--- src/rtl/fp_add_seq_if.sv ---
// Handshake and operand/result bus for the sequential floating-point adder.
// Format is sign-magnitude {sign, exp[EXP_W], man[MAN_W]} with an explicit mantissa MSB.
interface fp_add_seq_if #(
    parameter int EXP_W = 8,
    parameter int MAN_W = 24
);
    localparam int W = 1 + EXP_W + MAN_W;

    logic         start;
    logic         op;
    logic [W-1:0] a;
    logic [W-1:0] b;
    logic         busy;
    logic         done;
    logic [W-1:0] r;
    logic         overflow;
    logic         zero;

    modport master (
        output start, op, a, b,
        input  busy, done, r, overflow, zero
    );

    modport slave (
        input  start, op, a, b,
        output busy, done, r, overflow, zero
    );
endinterface

--- src/rtl/fp_add_seq.sv ---
// Multi-cycle sign-magnitude floating-point add/subtract: compare, serial align,
// add, serial normalise. Truncates, saturates on exponent overflow, keeps denormals.
module fp_add_seq #(
    parameter int EXP_W = 8,
    parameter int MAN_W = 24
) (
    input  logic         clk_i,
    input  logic         rst_n_i,
    fp_add_seq_if.slave  bus
);
    localparam int W = 1 + EXP_W + MAN_W;

    localparam logic [2:0] IDLE  = 3'd0;
    localparam logic [2:0] CMP   = 3'd1;
    localparam logic [2:0] ALIGN = 3'd2;
    localparam logic [2:0] ADD   = 3'd3;
    localparam logic [2:0] NORM  = 3'd4;
    localparam logic [2:0] DONE  = 3'd5;

    // Control and visible result state (reset)
    logic [2:0]       state_q, state_d;
    logic [W-1:0]     r_q, r_d;
    logic             ovf_q, ovf_d;
    logic             zero_q, zero_d;

    // Datapath working registers (not reset)
    logic [W-1:0]     a_q, a_d, b_q, b_d;
    logic             op_q, op_d;
    logic             sign_q, sign_d;
    logic             eff_sub_q, eff_sub_d;
    logic [EXP_W-1:0] exp_q, exp_d;
    logic [EXP_W-1:0] cnt_q, cnt_d;
    logic [MAN_W-1:0] xman_q, xman_d;
    logic [MAN_W-1:0] yman_q, yman_d;
    logic [MAN_W:0]   man_q, man_d;

    logic             a_s, b_s, b_larger;
    logic [EXP_W-1:0] a_e, b_e;
    logic [MAN_W-1:0] a_m, b_m;

    function automatic logic [W-1:0] saturate(input logic s);
        saturate = {s, {EXP_W{1'b1}}, {MAN_W{1'b1}}};
    endfunction

    // B's sign is flipped for subtraction so the rest of the datapath only adds magnitudes.
    assign a_s      = a_q[W-1];
    assign a_e      = a_q[W-2:MAN_W];
    assign a_m      = a_q[MAN_W-1:0];
    assign b_s      = b_q[W-1] ^ op_q;
    assign b_e      = b_q[W-2:MAN_W];
    assign b_m      = b_q[MAN_W-1:0];
    assign b_larger = (b_e > a_e) || ((b_e == a_e) && (b_m > a_m));

    always_comb begin
        state_d   = state_q;
        r_d       = r_q;
        ovf_d     = ovf_q;
        zero_d    = zero_q;
        a_d       = a_q;
        b_d       = b_q;
        op_d      = op_q;
        sign_d    = sign_q;
        eff_sub_d = eff_sub_q;
        exp_d     = exp_q;
        cnt_d     = cnt_q;
        xman_d    = xman_q;
        yman_d    = yman_q;
        man_d     = man_q;

        case (state_q)
            IDLE: begin
                if (bus.start) begin
                    a_d     = bus.a;
                    b_d     = bus.b;
                    op_d    = bus.op;
                    ovf_d   = 1'b0;
                    zero_d  = 1'b0;
                    state_d = CMP;
                end
            end
            CMP: begin
                eff_sub_d = a_s ^ b_s;
                if (b_larger) begin
                    sign_d = b_s;
                    exp_d  = b_e;
                    xman_d = b_m;
                    yman_d = a_m;
                    cnt_d  = b_e - a_e;
                end else begin
                    sign_d = a_s;
                    exp_d  = a_e;
                    xman_d = a_m;
                    yman_d = b_m;
                    cnt_d  = a_e - b_e;
                end
                // Beyond MAN_W every bit of Y would shift out anyway; skip the walk.
                if (32'(cnt_d) > 32'(MAN_W)) begin
                    yman_d = '0;
                    cnt_d  = '0;
                end
                state_d = ALIGN;
            end
            ALIGN: begin
                if (cnt_q == '0) begin
                    state_d = ADD;
                end else begin
                    yman_d = yman_q >> 1;
                    cnt_d  = cnt_q - 1'b1;
                end
            end
            ADD: begin
                man_d   = eff_sub_q ? ({1'b0, xman_q} - {1'b0, yman_q})
                                    : ({1'b0, xman_q} + {1'b0, yman_q});
                state_d = NORM;
            end
            NORM: begin
                if (man_q[MAN_W]) begin
                    if (&exp_q) begin
                        ovf_d   = 1'b1;
                        r_d     = saturate(sign_q);
                        state_d = DONE;
                    end else begin
                        man_d = man_q >> 1;
                        exp_d = exp_q + 1'b1;
                    end
                end else if (man_q == '0) begin
                    zero_d  = 1'b1;
                    r_d     = '0;
                    state_d = DONE;
                end else if (!man_q[MAN_W-1] && (exp_q != '0)) begin
                    man_d = man_q << 1;
                    exp_d = exp_q - 1'b1;
                end else begin
                    r_d     = {sign_q, exp_q, man_q[MAN_W-1:0]};
                    state_d = DONE;
                end
            end
            DONE: begin
                state_d = IDLE;
            end
            default: begin
                state_d = IDLE;
            end
        endcase
    end

    always_ff @(posedge clk_i or negedge rst_n_i) begin
        if (!rst_n_i) begin
            state_q <= IDLE;
            r_q     <= '0;
            ovf_q   <= 1'b0;
            zero_q  <= 1'b0;
        end else begin
            state_q <= state_d;
            r_q     <= r_d;
            ovf_q   <= ovf_d;
            zero_q  <= zero_d;
        end
    end

    always_ff @(posedge clk_i) begin
        a_q       <= a_d;
        b_q       <= b_d;
        op_q      <= op_d;
        sign_q    <= sign_d;
        eff_sub_q <= eff_sub_d;
        exp_q     <= exp_d;
        cnt_q     <= cnt_d;
        xman_q    <= xman_d;
        yman_q    <= yman_d;
        man_q     <= man_d;
    end

    assign bus.busy     = (state_q != IDLE);
    assign bus.done     = (state_q == DONE);
    assign bus.r        = r_q;
    assign bus.overflow = ovf_q;
    assign bus.zero     = zero_q;
endmodule

--- src/flat_wrapper.sv ---
// flat-port wrapper written by rule: the top's interface ports become plain ports
module fp_add_seq_flat 
#(
    parameter int EXP_W = 8,
    parameter int MAN_W = 24
)
  (clk_i, rst_n_i, bus_start, bus_op, bus_a, bus_b, bus_busy, bus_done, bus_r, bus_overflow, bus_zero);
  fp_add_seq_if #(.EXP_W(EXP_W), .MAN_W(MAN_W)) bus_i ();
  input  logic clk_i;
  input  logic rst_n_i;
  input wire logic [$bits(bus_i.start)-1:0] bus_start;
  input wire logic [$bits(bus_i.op)-1:0] bus_op;
  input wire logic [$bits(bus_i.a)-1:0] bus_a;
  input wire logic [$bits(bus_i.b)-1:0] bus_b;
  output wire logic [$bits(bus_i.busy)-1:0] bus_busy;
  output wire logic [$bits(bus_i.done)-1:0] bus_done;
  output wire logic [$bits(bus_i.r)-1:0] bus_r;
  output wire logic [$bits(bus_i.overflow)-1:0] bus_overflow;
  output wire logic [$bits(bus_i.zero)-1:0] bus_zero;
  assign bus_i.start = bus_start;
  assign bus_i.op = bus_op;
  assign bus_i.a = bus_a;
  assign bus_i.b = bus_b;
  assign bus_busy = bus_i.busy;
  assign bus_done = bus_i.done;
  assign bus_r = bus_i.r;
  assign bus_overflow = bus_i.overflow;
  assign bus_zero = bus_i.zero;
  fp_add_seq #(.EXP_W(EXP_W), .MAN_W(MAN_W)) u_core (.clk_i(clk_i), .rst_n_i(rst_n_i), .bus(bus_i));
endmodule
--- config.mk ---
export PLATFORM = ihp-sg13g2
export DESIGN_NAME = fp_add_seq_flat
export DESIGN_NICKNAME = d
export VERILOG_FILES = /design/src/rtl/fp_add_seq_if.sv /design/src/rtl/fp_add_seq.sv /design/src/flat_wrapper.sv
export SDC_FILE = /design/constraint.sdc
export NUM_CORES = 1
export LEC_CHECK = 0
export ABC_AREA = 1
export BUFFER_PORTS_ARGS = -buffer_cell sg13g2_buf_4
export CAP_MARGIN = 5
export CORE_MARGIN = 30
export CORE_UTILIZATION = 51
export CTS_CLUSTER_SIZE = 4
export DETAILED_ROUTE_END_ITERATION = 7
export PLACE_DENSITY = 0.71
export SYNTH_ARGS = -nofsm -noshare
export SYNTH_HDL_FRONTEND = slang
export SYNTH_SLANG_ARGS = --single-unit
--- constraint.sdc ---
create_clock -name clk_i -period 6.56 [get_ports clk_i]
set_clock_uncertainty 0.05 [all_clocks]
set_input_delay 0.656 -clock clk_i [delete_from_list [all_inputs] [get_ports clk_i]]
set_output_delay 0.656 -clock clk_i [all_outputs]
set_load 0.1 [all_outputs]
==> results of run 1 <==
## worst paths after layout
kind / startpoint / to / slack [ns]
max: u_core.b_q[11] / u_core.yman_q[4] / 3.21
max reg2reg: u_core.b_q[11] / u_core.yman_q[4] / 3.21
max in group asynchronous: rst_n_i / u_core.state_q[0] / 5.30
min reg2reg: u_core.cnt_q[7] / u_core.cnt_q[7] / 0.22
min in group asynchronous: rst_n_i / u_core.bus.r[17] / 0.43
min: u_core.cnt_q[7] / u_core.cnt_q[7] / 0.22
## tightest hold or removal path: cells and delay by family (launching register included)
family | cells | cell delay (ns)
DFF | 1 | 0.18
buffers and inverters | 1 | 0.03
AOI/OAI and AO/OA | 1 | 0.03
## synthesized netlist by cell type (all sizes together) (9+ instances only)
| cell type | n | share of area [%] |
|---|---|---|
| xor2 | 9 | 0.63 |
| o21ai | 211 | 9.3 |
| mux2 | 11 | 0.97 |
| a22oi | 73 | 3.8 |
| a21o | 25 | 1.5 |
| inv | 207 | 5.5 |
| nor4 | 10 | 0.53 |
| nand4 | 11 | 0.58 |
| xnor2 | 52 | 3.7 |
| nor2 | 101 | 3.6 |
| nand3 | 30 | 1.3 |
| a221oi | 24 | 1.7 |
| buf | 76 | 2.9 |
| nand2 | 232 | 8.5 |
| nor3 | 17 | 0.75 |
| dfrbpq | 196 | 47 |
| a21oi | 131 | 5.8 |
| nand2b | 17 | 0.75 |
## final cells by class
cell class,count,area [um^2],share of cell area (%)
clock buffers,49,1504,6.020
clock inverters,4,21.77,0.08715
inverters,207,1139,4.561
multi-input cells,980,9241,36.99
flip-flops and latches,196,9602,38.43
tie cells,158,1147,4.590
repair buffers,215,2330,9.325
## per-layer routing
layer   vias to the layer above  share of wire (%)  wire [um]  track usage [%]
Metal1                     5593                  -          -                -
Metal2                     4449                 48      19700            17.60
Metal3                      178                 49      20060            13.75
Metal4                        0                2.5       1021           0.1817
Metal5                        -                  0          0                0
## metrics by stage
step	instances	cell area, um^2	hold WS [ns]	utilization, %
floorplan	1617	21720	0.1963	-
global placement	1756	23460	0.2094	58.50
detailed placement	1756	23460	0.2108	58.50
CTS	1809	24980	0.2197	62.30
global route	1809	24980	0.2471	62.30
finish	1809	24980	0.2174	62.30
## cell families (layout without fill, tap and decap cells)
logic type / Yosys count / in the layout / share of synthesized area (%)
xor+xnor: 61 / 61 / 4.303
simple gates: 444 / 444 / 17.43
flops: 196 / 196 / 46.66
other cells: 1 / 158 / 0.03527
compound gates: 464 / 464 / 22.19
buf+inv: 283 / 475 / 8.404
mux: 11 / 11 / 0.9700
## flip-flops by register name (all words and copies together), names as in the netlist
name	count
u_core.op_q	1
u_core.sign_q	1
u_core.state_q	3
u_core.a_q	33
u_core.yman_q	24
u_core.b_q	33
u_core.eff_sub_q	1
u_core.cnt_q	8
u_core.man_q	25
u_core.bus.overflow	1
u_core.bus.zero	1
u_core.exp_q	8
u_core.bus.r	33
u_core.xman_q	24
==> results.ini, run 1 <==
[global_route]
antenna_found_initial = 0
grt_pass1_wl_um = 64430
grt_max_degree = 17
grt_pass1_vias = 10440
track_usage_pct = 7.794
overflow = 0

[cells_and_area]
fill_cells = 2156
layout_commonest_cell = nand2_1
drive_above_1_share_pct = 10.01
area_delta_synth_final_pct = 21.41
diodes = 0
final_cell_mix = nand2_1, o21ai_1, inv_1, dfrbpq_1, tiehi
nets = 1877

[detailed_routing]
post-route-drc-count = 0
first_pass_iters = 4
antenna_left = 0
drtIter0Drc = 483
vias_per_cell = 5.650
routedWlPerCell_um = 22.54
drt-total-wl_um = 40780
vias = 10220

[outcome]
violations = fanout limit
outcome = finished with violations

[synthesis]
ys.flop_type = dfrbpq_1
yosysWarnings = 1
synth_area_um2 = 20580
synth-seq-cells = 196
syn_inst = 1460
ys_types = 31
syn_area_per_cell_um2 = 14.10
ys_seq_area_share_pct = 46.66

[worst_setup_path]
cpMaxStageDelayCell = dfrbpq_1
slowest_delay_ns = 0.21
cp.depth = 26
crit_family = buffers and inverters
cp.buffers_inverters = 8
crit_fanout = 8
worst_setup_path_start_kind = register
cpMostUsedCell = buf_1
crit_type = reg2reg
end_kind = register
reg2reg_depth = 26
cp.arrival_ns = 3.54
critical_path_required_ns = 6.75

[sta]
hold_violations = 0
slew_headroom_pct = 79.65
post-route-period-util_pct = 51.08
fin_crit_ns = 3.351
setup_ws_ns = 3.209
clock.fmax_mhz = 298.4
slew_violations = 0
tightest_slew_ns = 0.5103
drv_fanout = 1
final.setup.tns_ns = 0
setup_viol = 0
rsz0062_at_grt = false

[floorplanning]
die_w_um = 260.9
row_count = 53
tapCellCount = 0
die-area_um2 = 68060
core_area_um2 = 40100
io_pins = 107
fp.dieH_um = 260.9
start_util_pct = 51.32

[clock_tree]
cts_hold_buf = 0
cts_buffer_depth = 3
insertion_delay_ns = 0.38
clk_transition_reported_paths_ns = 0.03
h-tree-depth = 5
cts_buffers = 49
cts_root_buf = buf_8
post-cts-setup-buffers = 0
postCtsResizedCells = 0
cts_tree = built
clock_sinks = 196

[placed_design]
dpl.hpwl_um = 32980
preCtsSetupSlack_ns = 3.271
globalplace.congestion = 0.5213
io_buffers = 106

[worst_hold_path]
min_path_cells = 2
hp-class = reg2reg

[flow_run]
drv_cap = 0

Power of run 1 is not shown: default switching activity piles up to over one toggle a cycle in this logic, so the estimate is an artifact.
==> inputs of run 2 (changes only) <==
--- a/config.mk
+++ b/config.mk
@@ -5,7 +5,7 @@
 export SDC_FILE = /design/constraint.sdc
 export NUM_CORES = 1
 export LEC_CHECK = 0
-export ABC_AREA = 1
+export ABC_AREA = 0
 export BUFFER_PORTS_ARGS = -buffer_cell sg13g2_buf_4
 export CAP_MARGIN = 5
 export CORE_MARGIN = 30
==> constraint.sdc (replaced) <==
create_clock -name clk_i -period 3.15 [get_ports clk_i]
set_clock_uncertainty 0.05 [all_clocks]
set_input_delay 0.315 -clock clk_i [delete_from_list [all_inputs] [get_ports clk_i]]
set_output_delay 0.315 -clock clk_i [all_outputs]
set_load 0.1 [all_outputs]
==> run 2 against run 1 <==
Compared with the run above: register-to-register slack got worse by 3.0 ns; area after synthesis increased by 11%; via count increased by 4.5%; maximum frequency increased by 14%; critical path depth decreased by 10; die area increased by 8.2%; hold slack got worse by 0.14 ns; cell area increased by 7.4%; routed wire length increased by 6.5%; sequential share of layout area decreased by 2.6 points; flip-flop and latch count unchanged; the flow still finishes with violations (fanout limit); critical path type unchanged.
==> results.ini, run 2 <==
[outcome]
outcome = finished with violations
violations = fanout limit

[worst_setup_path]
end_kind = register
slowest_delay_ns = 0.32
rr_startpoint = u_core.a_q[28]
cpMostUsedCell = buf_1
crit_fanout = 8
cp.buffers_inverters = 5
regToRegEndpoint = u_core.yman_q[3]
crit_type = reg2reg
worstPathCellList = nand2b_1 -> nand2_1 -> nor4_1 -> nand3_1 -> nor4_1 -> nor3_1 -> o21ai_1 -> a21o_1 -> buf_1 -> buf_2 -> buf_1 -> buf_1 -> buf_1 -> mux2_1 -> a22oi_1 -> a21oi_1
reg2reg_depth = 16
cp.arrival_ns = 3.14
critical_path_required_ns = 3.34
regToRegSetupSlack_ns = 0.21
crit_family = simple AND/OR/NAND/NOR gates
cpMaxStageDelayCell = nor4_1
worst_setup_path_start_kind = register

[cells_and_area]
seq_area_um2 = 9602
diodes = 0
final_cell_mix = dfrbpq_1, o21ai_1, tiehi, mux2_1, buf_1
multiInputGateArea_um2 = 11660
nets = 1844
utilization_pct = 61.25
drive_above_1_share_pct = 9.234
fill_cells = 2326
layout_commonest_cell = dfrbpq_1
area_delta_synth_final_pct = 17.83

[synthesis]
ys_seq_area_share_pct = 42.17
synth_top_cells_by_count = dfrbpq_1, o21ai_1, mux2_1
synth_mux_area_share_pct = 11.08
ys.flop_type = dfrbpq_1
syn_inst = 1473
yosysTopAreaCellShare_pct = 42.17
synth_compound_area_share_pct = 17.79
ys_types = 33
yosysMostFrequentCell = dfrbpq_1
yosysTopAreaCell = dfrbpq_1
synth_xor_area_share_pct = 5.928
yosys.area_share.simple_pct = 16.36
synth_comb_area_leader = compound AO/OA/AOI/OAI gates
synth_area_um2 = 22770
netlist_top_cells_area = dfrbpq_1, mux2_1, o21ai_1
synth-seq-cells = 196
yosysWarnings = 1
syn_area_per_cell_um2 = 15.46

[sta]
slew_headroom_pct = 81.90
whs_ns = 0.08079
slew_violations = 0
clock.fmax_mhz = 339.7
setup_viol = 0
final.setup.tns_ns = 0
post-route-period-util_pct = 93.46
tightest_slew_ns = 0.4539
rsz0062_at_grt = false
hold_violations = 0
drv_fanout = 1
fin_crit_ns = 2.944

[detailed_routing]
drtIter0Drc = 590
routedWlPerCell_um = 24.46
vias = 10680
first_pass_iters = 5
vias_per_cell = 6.014
drt-total-wl_um = 43440
antenna_left = 0
post-route-drc-count = 0

[clock_tree]
cts_root_buf = buf_8
cts_tree = built
h-tree-depth = 5
cts_buffers = 49
clock_sinks = 196
cts_buffer_depth = 3
clk_transition_reported_paths_ns = 0.03
insertion_delay_ns = 0.38

[flow_run]
drv_cap = 0

[floorplanning]
tapCellCount = 0
die_w_um = 271.3
core_area_um2 = 43810
row_count = 55
die-area_um2 = 73610
fp.dieH_um = 271.3
io_pins = 107
start_util_pct = 51.98

[global_route]
grt_max_degree = 17
grt_pass1_wl_um = 68130
antenna_found_initial = 0
overflow = 0
grt_pass1_vias = 10870
track_usage_pct = 7.686

[worst_hold_path]
hp-class = in2async

[placed_design]
globalplace.congestion = 0.5180
dpl.hpwl_um = 34790
io_buffers = 106

[run 2: cell types whose count changed in the layout (fill, tap and decap cells not counted), sizes merged, moves of 22 or more]
cell	previous run	this run
nor2b	8	30
a21oi	131	96
inv	211	102
nand2	232	95
o21ai	211	184
a22oi	73	42
a221oi	24	53
and2	6	34
mux2	11	137
[run 2: how the worst max path moves through the flow]
stage | start | to | slack (ns) | cells past startpoint
finish | u_core.a_q[28] | u_core.yman_q[3] | 0.21 | 16
global placement | u_core.b_q[24] | u_core.yman_q[4] | 0.26 | 15
detailed placement | u_core.b_q[24] | u_core.cnt_q[2] | 0.16 | 15
global route | u_core.eff_sub_q | u_core.man_q[24] | 0.004 | 14
floorplan | u_core.yman_q[0] | u_core.man_q[24] | 0.61 | 18
CTS | u_core.b_q[24] | u_core.cnt_q[2] | 0.15 | 15
[run 2: routing by layer]
layer   share of wire, %  vias to the layer above  routed length, um  GRT usage [%]
Metal5             0.035                        -                 15              0
Metal4               2.5                        4               1080              0
Metal3                50                      198              21900          14.07
Metal2                47                     4739              20440          16.89
Metal1                 -                     5739                  -              -
[run 2: cell type report]
cell class                 instances  area share (%)
sequential                       196           35.78
multi-input combinational       1053           43.46
clock buffer                      49           5.606
timing repair buffer             218           8.811
tie                              158           4.273
inverter                          98           1.988
clock inverter                     4         0.08114
[run 2: kinds of logic (layout without fill, tap and decap cells)]
family,count (synthesis),count (layout)
AO/OA/AOI/OAI,397,397
XOR/XNOR,93,93
buffers and inverters,223,369
flip-flops,196,196
multiplexers,138,138
other,1,158
AND/OR/NAND/NOR,425,425
[run 2: metrics by stage]
step / setup WS (ns) / area (um^2) / std cells
final: 0.2059 / 26830 / 1776
after global routing: 0.003694 / 26830 / 1776
after CTS: 0.1524 / 26810 / 1774
after detailed placement: 0.1632 / 25280 / 1721
after global placement: 0.2601 / 25280 / 1721
after floorplan: 0.6057 / 23910 / 1630
[run 2: worst reg2reg max path: cells and delay by family, from the launching register on]
kind	cells	stage delay, ns
mux	1	0.18
compound gates	4	0.39
buf+inv	5	0.88
simple gates	6	1.11
flops	1	0.21
[run 2: timing repair]
item	CTS	global route
endpoints found under the setup margin	0	31
resized for setup	0	1
setup buffers	0	2
hold buffers	0	0
Power of run 2 is left out for the same reason.
==> inputs of run 3 (changes only) <==
==> constraint.sdc (replaced) <==
create_clock -name clk_i -period 3.5 [get_ports clk_i]
set_clock_uncertainty 0.05 [all_clocks]
set_input_delay 0.35 -clock clk_i [delete_from_list [all_inputs] [get_ports clk_i]]
set_output_delay 0.35 -clock clk_i [all_outputs]
set_load 0.1 [all_outputs]
==> run 3 against run 2 <==
Compared with the run above: the flow still finishes with violations (fanout limit); die area is the same; final cell count shrank 0.28%; first-iteration DRC count shrank 3.4%; flip-flop and latch count is the same; setup slack gained 0.085 ns; register-to-register slack gained 0.09 ns; via count grew 0.45%; highest routed layer unchanged.
==> results.ini, run 3 (synthesis gave the netlist of run 2 again) <==
[detailed_routing]
routedWlPerCell_um = 24.60
first_pass_iters = 5
vias_per_cell = 6.058
drt-total-wl_um = 43560
vias = 10730
antenna_left = 0
post-route-drc-count = 0
drtIter0Drc = 570

[worst_setup_path]
rr_startpoint = u_core.b_q[24]
end_kind = register
crit_path_end = u_core.yman_q[7]
crit_fanout = 8
worst_setup_path_start_kind = register
reg2reg_depth = 16
regToRegEndpoint = u_core.yman_q[7]
setup.worst_path.start = u_core.b_q[24]
crit_family = simple AND/OR/NAND/NOR gates
cpMaxStageDelayCell = a221oi_1
slowest_delay_ns = 0.46
cp.depth = 16
crit_type = reg2reg
cp.arrival_ns = 3.41
worstPathCellList = nor2b_1 -> nand2b_1 -> nor4_1 -> nand3_1 -> nor4_1 -> nor3_1 -> o21ai_1 -> a21o_1 -> buf_1 -> a21o_1 -> nand2_1 -> a221oi_1 -> buf_4 -> buf_1 -> a221oi_1 -> a21oi_1
critical_path_required_ns = 3.70
cp.buffers_inverters = 3
regToRegSetupSlack_ns = 0.29

[floorplanning]
tapCellCount = 0
row_count = 55
core_area_um2 = 43810
start_util_pct = 51.98
fp.dieH_um = 271.3
die-area_um2 = 73610
io_pins = 107
die_w_um = 271.3

[global_route]
grt_pass1_wl_um = 68440
antenna_found_initial = 0
grt_pass1_vias = 10850
overflow = 0
grt_max_degree = 17
track_usage_pct = 7.742

[outcome]
outcome = finished with violations
violations = fanout limit

[sta]
fin_crit_ns = 3.209
clock.fmax_mhz = 311.6
whs_ns = 0.1158
rsz0062_at_grt = false
final.setup.tns_ns = 0
post-route-period-util_pct = 91.69
slew_violations = 0
hold_violations = 0
tightest_slew_ns = 0.5257
drv_fanout = 1
slew_headroom_pct = 79.03
setup_viol = 0

[cells_and_area]
final_cell_mix = dfrbpq_1, o21ai_1, tiehi, mux2_1, buf_4
diodes = 0
fin_cells = 1771
area_delta_synth_final_pct = 17.60
utilization_pct = 61.13
layout_commonest_cell = dfrbpq_1
fill_cells = 2317
multiInputGateArea_um2 = 11650
drive_above_1_share_pct = 9.034
seq_area_um2 = 9602
nets = 1839

[placed_design]
dpl.hpwl_um = 34620
globalplace.congestion = 0.5111
dp.cells = 1718
io_buffers = 106

[flow_run]
drv_cap = 0

[worst_hold_path]
hp-class = in2async

[clock_tree]
postCtsResizedCells = 0
cts_buffers = 49
cts_tree = built
cts_buffer_depth = 3
clock_sinks = 196
cts_root_buf = buf_8
h-tree-depth = 5
clk_transition_reported_paths_ns = 0.03
cts_hold_buf = 0
insertion_delay_ns = 0.38
post-cts-setup-buffers = 0

==> run 3: cell count changes in the layout (fill, tap and decap cells not counted) <==
| cell | before | now |
|---|---|---|
| nor4_2 | 4 | 3 |
| buf_2 | 3 | 0 |
| nor4_1 | 17 | 18 |
| buf_1 | 108 | 106 |
==> run 3: through the flow <==
| stage | setup WS [ns] | area, um^2 |
|---|---|---|
| after floorplan | 0.9557 | 23910 |
| after global placement | 0.3958 | 25250 |
| after detailed placement | 0.3400 | 25250 |
| after CTS | 0.3365 | 26780 |
| after global routing | 0.0009499 | 26780 |
| final | 0.2910 | 26780 |
==> run 3: cell type report <==
| class | instances | share of cell area, % |
|---|---|---|
| repair buffers | 213 | 8.672 |
| tie cells | 158 | 4.282 |
| flip-flops and latches | 196 | 35.85 |
| multi-input cells | 1053 | 43.50 |
| clock buffers | 49 | 5.617 |
| clock inverters | 4 | 0.08130 |
| inverters | 98 | 1.992 |
==> run 3: layer usage <==
layer	vias up	part of all wire (%)	global-route usage [%]	wire, um
Metal5	-	0.0069	0	3
Metal4	2	2.2	0.09960	944
Metal3	183	50	14.06	21990
Metal2	4812	47	17.06	20620
Metal1	5731	-	-	-
==> run 3: worst min path at each step <==
stage / start / end / slack [ns] / depth (start not counted)
detailed placement: u_core.cnt_q[7] / u_core.cnt_q[7] / 0.22 / 1
global route: rst_n_i / u_core.bus.r[7] / 0.07 / 1
floorplan: u_core.cnt_q[7] / u_core.cnt_q[7] / 0.20 / 1
finish: rst_n_i / u_core.bus.r[7] / 0.12 / 1
global placement: u_core.cnt_q[7] / u_core.cnt_q[7] / 0.22 / 1
CTS: bus_b[3] / u_core.b_q[3] / 0.08 / 2
Power of run 3 is left out for the same reason.
